[config.mk]
export PLATFORM = ihp-sg13g2
export DESIGN_NAME = automata_stream_ctrl
export DESIGN_NICKNAME = d
export VERILOG_FILES = /design/src/rtl/automata_stream_ctrl_pkg.sv /design/src/rtl/automata_stream_ctrl_rpt_fifo.sv /design/src/rtl/automata_stream_ctrl.sv
export SDC_FILE = /design/constraint.sdc
export NUM_CORES = 1
export LEC_CHECK = 0
export BUFFER_PORTS_ARGS = -buffer_cell sg13g2_buf_2
export CAP_MARGIN = 20
export CELL_PAD_IN_SITES_DETAIL_PLACEMENT = 2
export CELL_PAD_IN_SITES_GLOBAL_PLACEMENT = 2
export CORE_UTILIZATION = 42
export DETAILED_ROUTE_END_ITERATION = 16
export PLACE_DENSITY = 0.86
export SLEW_MARGIN = 15
export SYNTH_ARGS = -nofsm -noshare
export SYNTH_HDL_FRONTEND = slang
export SYNTH_SLANG_ARGS = --single-unit
[constraint.sdc]
create_clock -name clock -period 1.4 [get_ports clock]
set_clock_uncertainty 0.1 [all_clocks]
set_input_delay 0.21 -clock clock [delete_from_list [all_inputs] [get_ports clock]]
set_output_delay 0.21 -clock clock [all_outputs]
set_load 0.01 [all_outputs]
[src/rtl/automata_stream_ctrl_pkg.sv]
// Shared types and default sizing for the automata stream controller.
// Also provides the FIFO address-width helper.
package automata_stream_ctrl_pkg;

  typedef enum logic [1:0] {
    ST_IDLE  = 2'd0,
    ST_RUN   = 2'd1,
    ST_FLUSH = 2'd2
  } state_e;

  localparam int DEF_OFFSET_W  = 32;
  localparam int DEF_RPT_DEPTH = 8;
  localparam int DEF_CNT_W     = 16;

  function automatic int fifo_addr_w(input int depth);
    return (depth < 2) ? 1 : $clog2(depth);
  endfunction

endpackage

[src/rtl/automata_stream_ctrl_rpt_fifo.sv]
// Report FIFO: power-of-two depth, first-word-fall-through head, guarded push/pop.
// Storage is not reset; only pointers and occupancy are.
module rpt_fifo
  import automata_stream_ctrl_pkg::*;
#(
  parameter int WIDTH = DEF_OFFSET_W,
  parameter int DEPTH = DEF_RPT_DEPTH
) (
  input  logic             clock,
  input  logic             reset_n,
  input  logic             push,
  input  logic [WIDTH-1:0] push_data,
  input  logic             pop,
  output logic [WIDTH-1:0] pop_data,
  output logic             empty,
  output logic             full
);

  localparam int            AW       = fifo_addr_w(DEPTH);
  localparam logic [AW:0]   CNT_FULL = (AW + 1)'(DEPTH);

  logic [WIDTH-1:0] r_mem [DEPTH];
  logic [AW-1:0]    r_wr_ptr;
  logic [AW-1:0]    r_rd_ptr;
  logic [AW:0]      r_count;
  logic             w_do_push;
  logic             w_do_pop;

  assign empty     = (r_count == '0);
  assign full      = (r_count == CNT_FULL);
  assign w_do_push = push && !full;
  assign w_do_pop  = pop && !empty;
  assign pop_data  = r_mem[r_rd_ptr];

  always_ff @(posedge clock) begin
    if (w_do_push) r_mem[r_wr_ptr] <= push_data;
  end

  always_ff @(posedge clock or negedge reset_n) begin
    if (!reset_n) begin
      r_wr_ptr <= '0;
      r_rd_ptr <= '0;
      r_count  <= '0;
    end else begin
      if (w_do_push) r_wr_ptr <= r_wr_ptr + AW'(1);
      if (w_do_pop)  r_rd_ptr <= r_rd_ptr + AW'(1);
      // Simultaneous push and pop leaves occupancy untouched.
      case ({w_do_push, w_do_pop})
        2'b10:   r_count <= r_count + (AW + 1)'(1);
        2'b01:   r_count <= r_count - (AW + 1)'(1);
        default: r_count <= r_count;
      endcase
    end
  end

endmodule

[src/rtl/automata_stream_ctrl.sv]
// Byte-stream front end for an STE matcher engine: feeds bytes, tracks offsets,
// queues match reports and flushes the engine at the end of each stream.
module automata_stream_ctrl
  import automata_stream_ctrl_pkg::*;
#(
  parameter int OFFSET_W  = DEF_OFFSET_W,
  parameter int RPT_DEPTH = DEF_RPT_DEPTH,
  parameter int CNT_W     = DEF_CNT_W
) (
  input  logic                clock,
  input  logic                reset_n,
  input  logic                in_valid,
  input  logic [7:0]          in_char,
  input  logic                in_last,
  output logic                in_ready,
  output logic [7:0]          eng_char,
  output logic                eng_step,
  output logic                eng_flush,
  input  logic                eng_result,
  output logic                rpt_valid,
  output logic [OFFSET_W-1:0] rpt_offset,
  input  logic                rpt_ready,
  output logic                busy,
  output logic [CNT_W-1:0]    match_count
);

  state_e              r_state;
  state_e              w_state_nxt;
  logic [OFFSET_W-1:0] r_offset;
  logic [CNT_W-1:0]    r_match_cnt;
  logic                w_fifo_full;
  logic                w_fifo_empty;
  logic                w_accept;
  logic                w_push;

  // Reset gating keeps the stream stalled and the engine cleared while reset_n is low.
  assign in_ready    = reset_n && (r_state != ST_FLUSH) && !w_fifo_full;
  assign eng_flush   = !reset_n || (r_state == ST_FLUSH);
  assign w_accept    = in_valid && in_ready;
  assign eng_step    = w_accept;
  assign eng_char    = in_char;
  assign w_push      = w_accept && eng_result;
  assign rpt_valid   = !w_fifo_empty;
  assign busy        = (r_state != ST_IDLE) || rpt_valid;
  assign match_count = r_match_cnt;

  always_ff @(posedge clock or negedge reset_n) begin
    if (!reset_n) r_state <= ST_IDLE;
    else          r_state <= w_state_nxt;
  end

  always_comb begin
    w_state_nxt = r_state;
    case (r_state)
      ST_IDLE:  if (w_accept) w_state_nxt = in_last ? ST_FLUSH : ST_RUN;
      ST_RUN:   if (w_accept && in_last) w_state_nxt = ST_FLUSH;
      ST_FLUSH: w_state_nxt = ST_IDLE;
      default:  w_state_nxt = ST_IDLE;
    endcase
  end

  // The offset names the byte currently on in_char; it restarts when FLUSH ends.
  always_ff @(posedge clock or negedge reset_n) begin
    if (!reset_n)                 r_offset <= '0;
    else if (r_state == ST_FLUSH) r_offset <= '0;
    else if (w_accept)            r_offset <= r_offset + OFFSET_W'(1);
  end

  always_ff @(posedge clock or negedge reset_n) begin
    if (!reset_n)                                     r_match_cnt <= '0;
    else if (w_push && (r_match_cnt != {CNT_W{1'b1}})) r_match_cnt <= r_match_cnt + CNT_W'(1);
  end

  rpt_fifo #(
    .WIDTH (OFFSET_W),
    .DEPTH (RPT_DEPTH)
  ) u_rpt_fifo (
    .clock     (clock),
    .reset_n   (reset_n),
    .push      (w_push),
    .push_data (r_offset),
    .pop       (rpt_ready),
    .pop_data  (rpt_offset),
    .empty     (w_fifo_empty),
    .full      (w_fifo_full)
  );

endmodule

==> results.sh <==
export IMPL_multi_input_area_um2=10370
export IMPL_layout_setup_ws_ns=-0.2861
export IMPL_die_x_um=289.1
export IMPL_gp_congestion=0.4816
export IMPL_rows=66
export IMPL_worstPathArrival_ns=1.77
export IMPL_clk_path_buf_depth=3
export IMPL_setup_worst_path_start_class="flip-flop"
export IMPL_cp_end_kind="flip-flop"
export IMPL_syn_area_um2=27110
export IMPL_cp_slowest_cell="dfrbpq_2"
export IMPL_wl_per_cell_um=47.41
export IMPL_yosys_most_used_dff="dfrbpq_1"
export IMPL_hold_buffers=0
export IMPL_period_share_pct=120.4
export IMPL_area_delta_synth_final_pct=31.40
export IMPL_final_cell_mix="dfrbpq_1 (303), mux2_1 (273), tiehi (256)"
export IMPL_reg2reg_to="u_rpt_fifo.r_mem[0][6]"
export IMPL_die_area_um2=83550
export IMPL_grt_overflow=0
export IMPL_status="complete, but fails checks"
export IMPL_cts_sinks=316
export IMPL_drv_fanout=0
export IMPL_final_common_cell="dfrbpq_1"
export IMPL_synth_warning_count=1
export IMPL_yosysSeqAreaShare_pct=57.11
export IMPL_cpMostUsedCell="buf_2"
export IMPL_hold_violations=0
export IMPL_clkTransAtPathRegs_ns=0.03
export IMPL_grt_first_pass_wirelength_um=94800
export IMPL_p_total_mw=27.87
export IMPL_start_util_pct=42.87
export IMPL_slew_headroom_pct=88.71
export IMPL_hpwl_um=38880
export IMPL_leakage_nw=2027
export IMPL_numCtsBuffers=49
export IMPL_endpoint="u_rpt_fifo.r_mem[0][6]"
export IMPL_root_buffer="buf_8"
export IMPL_postLayoutCellArea_um2=35620
export IMPL_antenna_found_initial=0
export IMPL_ir_worst_vdd_mv=18.14
export IMPL_dieHeight_um=289.1
export IMPL_violations="setup timing"
export IMPL_register_area_um2=15500
export IMPL_path_cells="nor3_2 -> a221oi_1 -> buf_2 -> buf_1 -> nor2b_2 -> nand3b_1 -> buf_2 -> buf_8 -> buf_16 -> mux2_1"
export IMPL_finalSetupTns_ns=-52.02
export IMPL_syn_inst=1051
export IMPL_synth_avg_cell_area_um2=25.79
export IMPL_timing_rr_start="u_rpt_fifo.r_count[1]"
export IMPL_core_um2=63230
export IMPL_fin_util_pct=56.33
export IMPL_n_tap_cell=0
export IMPL_fin_nets=1559
export IMPL_fmax_mhz=593.1
export IMPL_drc=0
export IMPL_first_pass_iters=5
export IMPL_cts_tree="built"
export IMPL_synth_cell_types=36
export IMPL_grt_pass1_vias=11100
export IMPL_crit_fanout=8
export IMPL_r2r_cells=10
export IMPL_grt_use_total_pct=9.904
export IMPL_ys_ff_latch=316
export IMPL_timing_worst_slew_pin_value_ns=0.2830
export IMPL_cp_data_required_time_ns=1.48
export IMPL_ff2ff_setup_slack_ns=-0.29
export IMPL_clock_latency_ns=0.32
export IMPL_grt_start_max_net_pins=9
export IMPL_timing_critical_path_from="u_rpt_fifo.r_count[1]"
export IMPL_min_period_ns=1.686
export IMPL_ant_nets=0
export IMPL_ioPinCount=75
export IMPL_critPathMaxStageDelay_ns=0.20
export IMPL_power_density_nw_per_um2=782.4
export IMPL_totalWireLength_um=73210
export IMPL_slew_viol_final=0
export IMPL_vias_per_cell=6.809
export IMPL_drv_cap=0
export IMPL_io_buffers=58
export IMPL_fillers=3274
export IMPL_hp_class="in -> reg"
export IMPL_finalSetupViolCount=334
export IMPL_postPlaceCellArea_um2=30450
export IMPL_rsz0062_at_grt="true"
export IMPL_h_tree_depth=3
export IMPL_drive_gt1_share_pct=21.57
export IMPL_drt_initial_drc_count=591
export IMPL_num_vias=10510
export IMPL_dp_worst_setup_slack_ns=-0.1680
export IMPL_n_antenna_cell=0
export IMPL_crit_type="reg -> reg"
[critical path, delay by kind of cell, from the launching register on]
family | cells | cell delay (ns)
AO/OA/AOI/OAI | 1 | 0.20
buffers and inverters | 5 | 0.54
flip-flops | 1 | 0.20
multiplexers | 1 | 0.15
AND/OR/NAND/NOR | 3 | 0.35
[metrics by stage]
step / hold WS (ns) / cells
6_report: 0.06787 / 1544
5_1_grt: 0.03597 / 1544
4_1_cts: 0.04711 / 1514
3_5_place_dp: 0.1809 / 1436
3_3_place_gp: 0.1729 / 1435
2_1_floorplan: 0.1622 / 1306
[routing by layer]
| metal | GRT usage, % | vias up | routed length, um |
|---|---|---|---|
| Metal4 | 0.1329 | 6 | 2421 |
| Metal3 | 13.66 | 271 | 26770 |
| Metal2 | 27.29 | 5404 | 43990 |
| Metal1 | - | 4832 | - |
| Metal5 | 0 | - | 23 |
[area by class of cell]
class,count,share of cell area [%]
clock inverter,1,0.03056
inverter,12,0.2038
sequential,316,43.53
clock buffer,49,5.690
tie,256,5.216
multi-input combinational,602,29.11
timing repair buffer,308,16.22
[report_power, final]
part           switching [mW]  internal [mW]  total, mW
logic                    2.46           4.05       6.51
clock network            2.86           4.62       7.48
registers               0.526           13.4       13.9
[cell usage after synthesis (2+ instances only)]
| library cell | n | area share, % |
|---|---|---|
| a21o_1 | 3 | 0.14 |
| a21oi_1 | 9 | 0.30 |
| and2_1 | 10 | 0.33 |
| and3_1 | 2 | 0.094 |
| and4_1 | 5 | 0.27 |
| buf_1 | 65 | 1.7 |
| buf_2 | 23 | 0.77 |
| buf_4 | 11 | 0.59 |
| buf_8 | 20 | 1.7 |
| dfrbpq_1 | 316 | 57 |
| inv_1 | 11 | 0.22 |
| mux2_1 | 276 | 18 |
| mux4_1 | 64 | 9.0 |
| nand2_1 | 33 | 0.88 |
| nand3_1 | 26 | 0.87 |
| nand3b_1 | 3 | 0.14 |
| nand4_1 | 30 | 1.2 |
| nor2_1 | 31 | 0.83 |
| nor2_2 | 8 | 0.32 |
| nor2b_1 | 6 | 0.20 |
| nor3_1 | 8 | 0.27 |
| nor4_1 | 5 | 0.20 |
| nor4_2 | 3 | 0.24 |
| o21ai_1 | 20 | 0.67 |
| or3_1 | 5 | 0.23 |
| or4_1 | 2 | 0.11 |
| xnor2_1 | 18 | 0.96 |
| xor2_1 | 30 | 1.6 |
[logic make-up (layout without fill, tap and decap cells)]
group / count (synthesis) / in the layout / share of synthesized area (%)
buf+inv: 132 / 370 / 5.254
flops: 316 / 316 / 57.11
other cells: 1 / 256 / 0.02677
mux: 340 / 340 / 27.47
simple gates: 180 / 180 / 6.365
xor+xnor: 48 / 48 / 2.570
compound gates: 34 / 34 / 1.205
[registers in the layout, summed over array words and instances, names as in the netlist]
name,count
match_count,16
u_rpt_fifo.r_mem,256
u_rpt_fifo.r_rd_ptr,3
u_rpt_fifo.r_wr_ptr,3
r_state,2
r_offset,32
u_rpt_fifo.r_count,4
[worst min path at each step]
stage / from / end / slack, ns / depth (start not counted)
6_report: in_last / r_state[1] / 0.07 / 3
5_1_grt: in_last / r_state[1] / 0.04 / 3
4_1_cts: rpt_ready / u_rpt_fifo.r_rd_ptr[1] / 0.05 / 3
3_5_place_dp: u_rpt_fifo.r_mem[1][25] / u_rpt_fifo.r_mem[1][25] / 0.18 / 2
3_3_place_gp: u_rpt_fifo.r_mem[5][25] / u_rpt_fifo.r_mem[5][25] / 0.17 / 2
2_1_floorplan: u_rpt_fifo.r_mem[1][24] / u_rpt_fifo.r_mem[1][24] / 0.16 / 2
[repair_timing]
action	in CTS	in global routing
endpoints found under the setup margin	189	342
setup buffers	29	41
gates cloned	0	0
pin swaps	22	35
resized for setup	143	143
No activity file was read; power rests on OpenSTA's default activity.
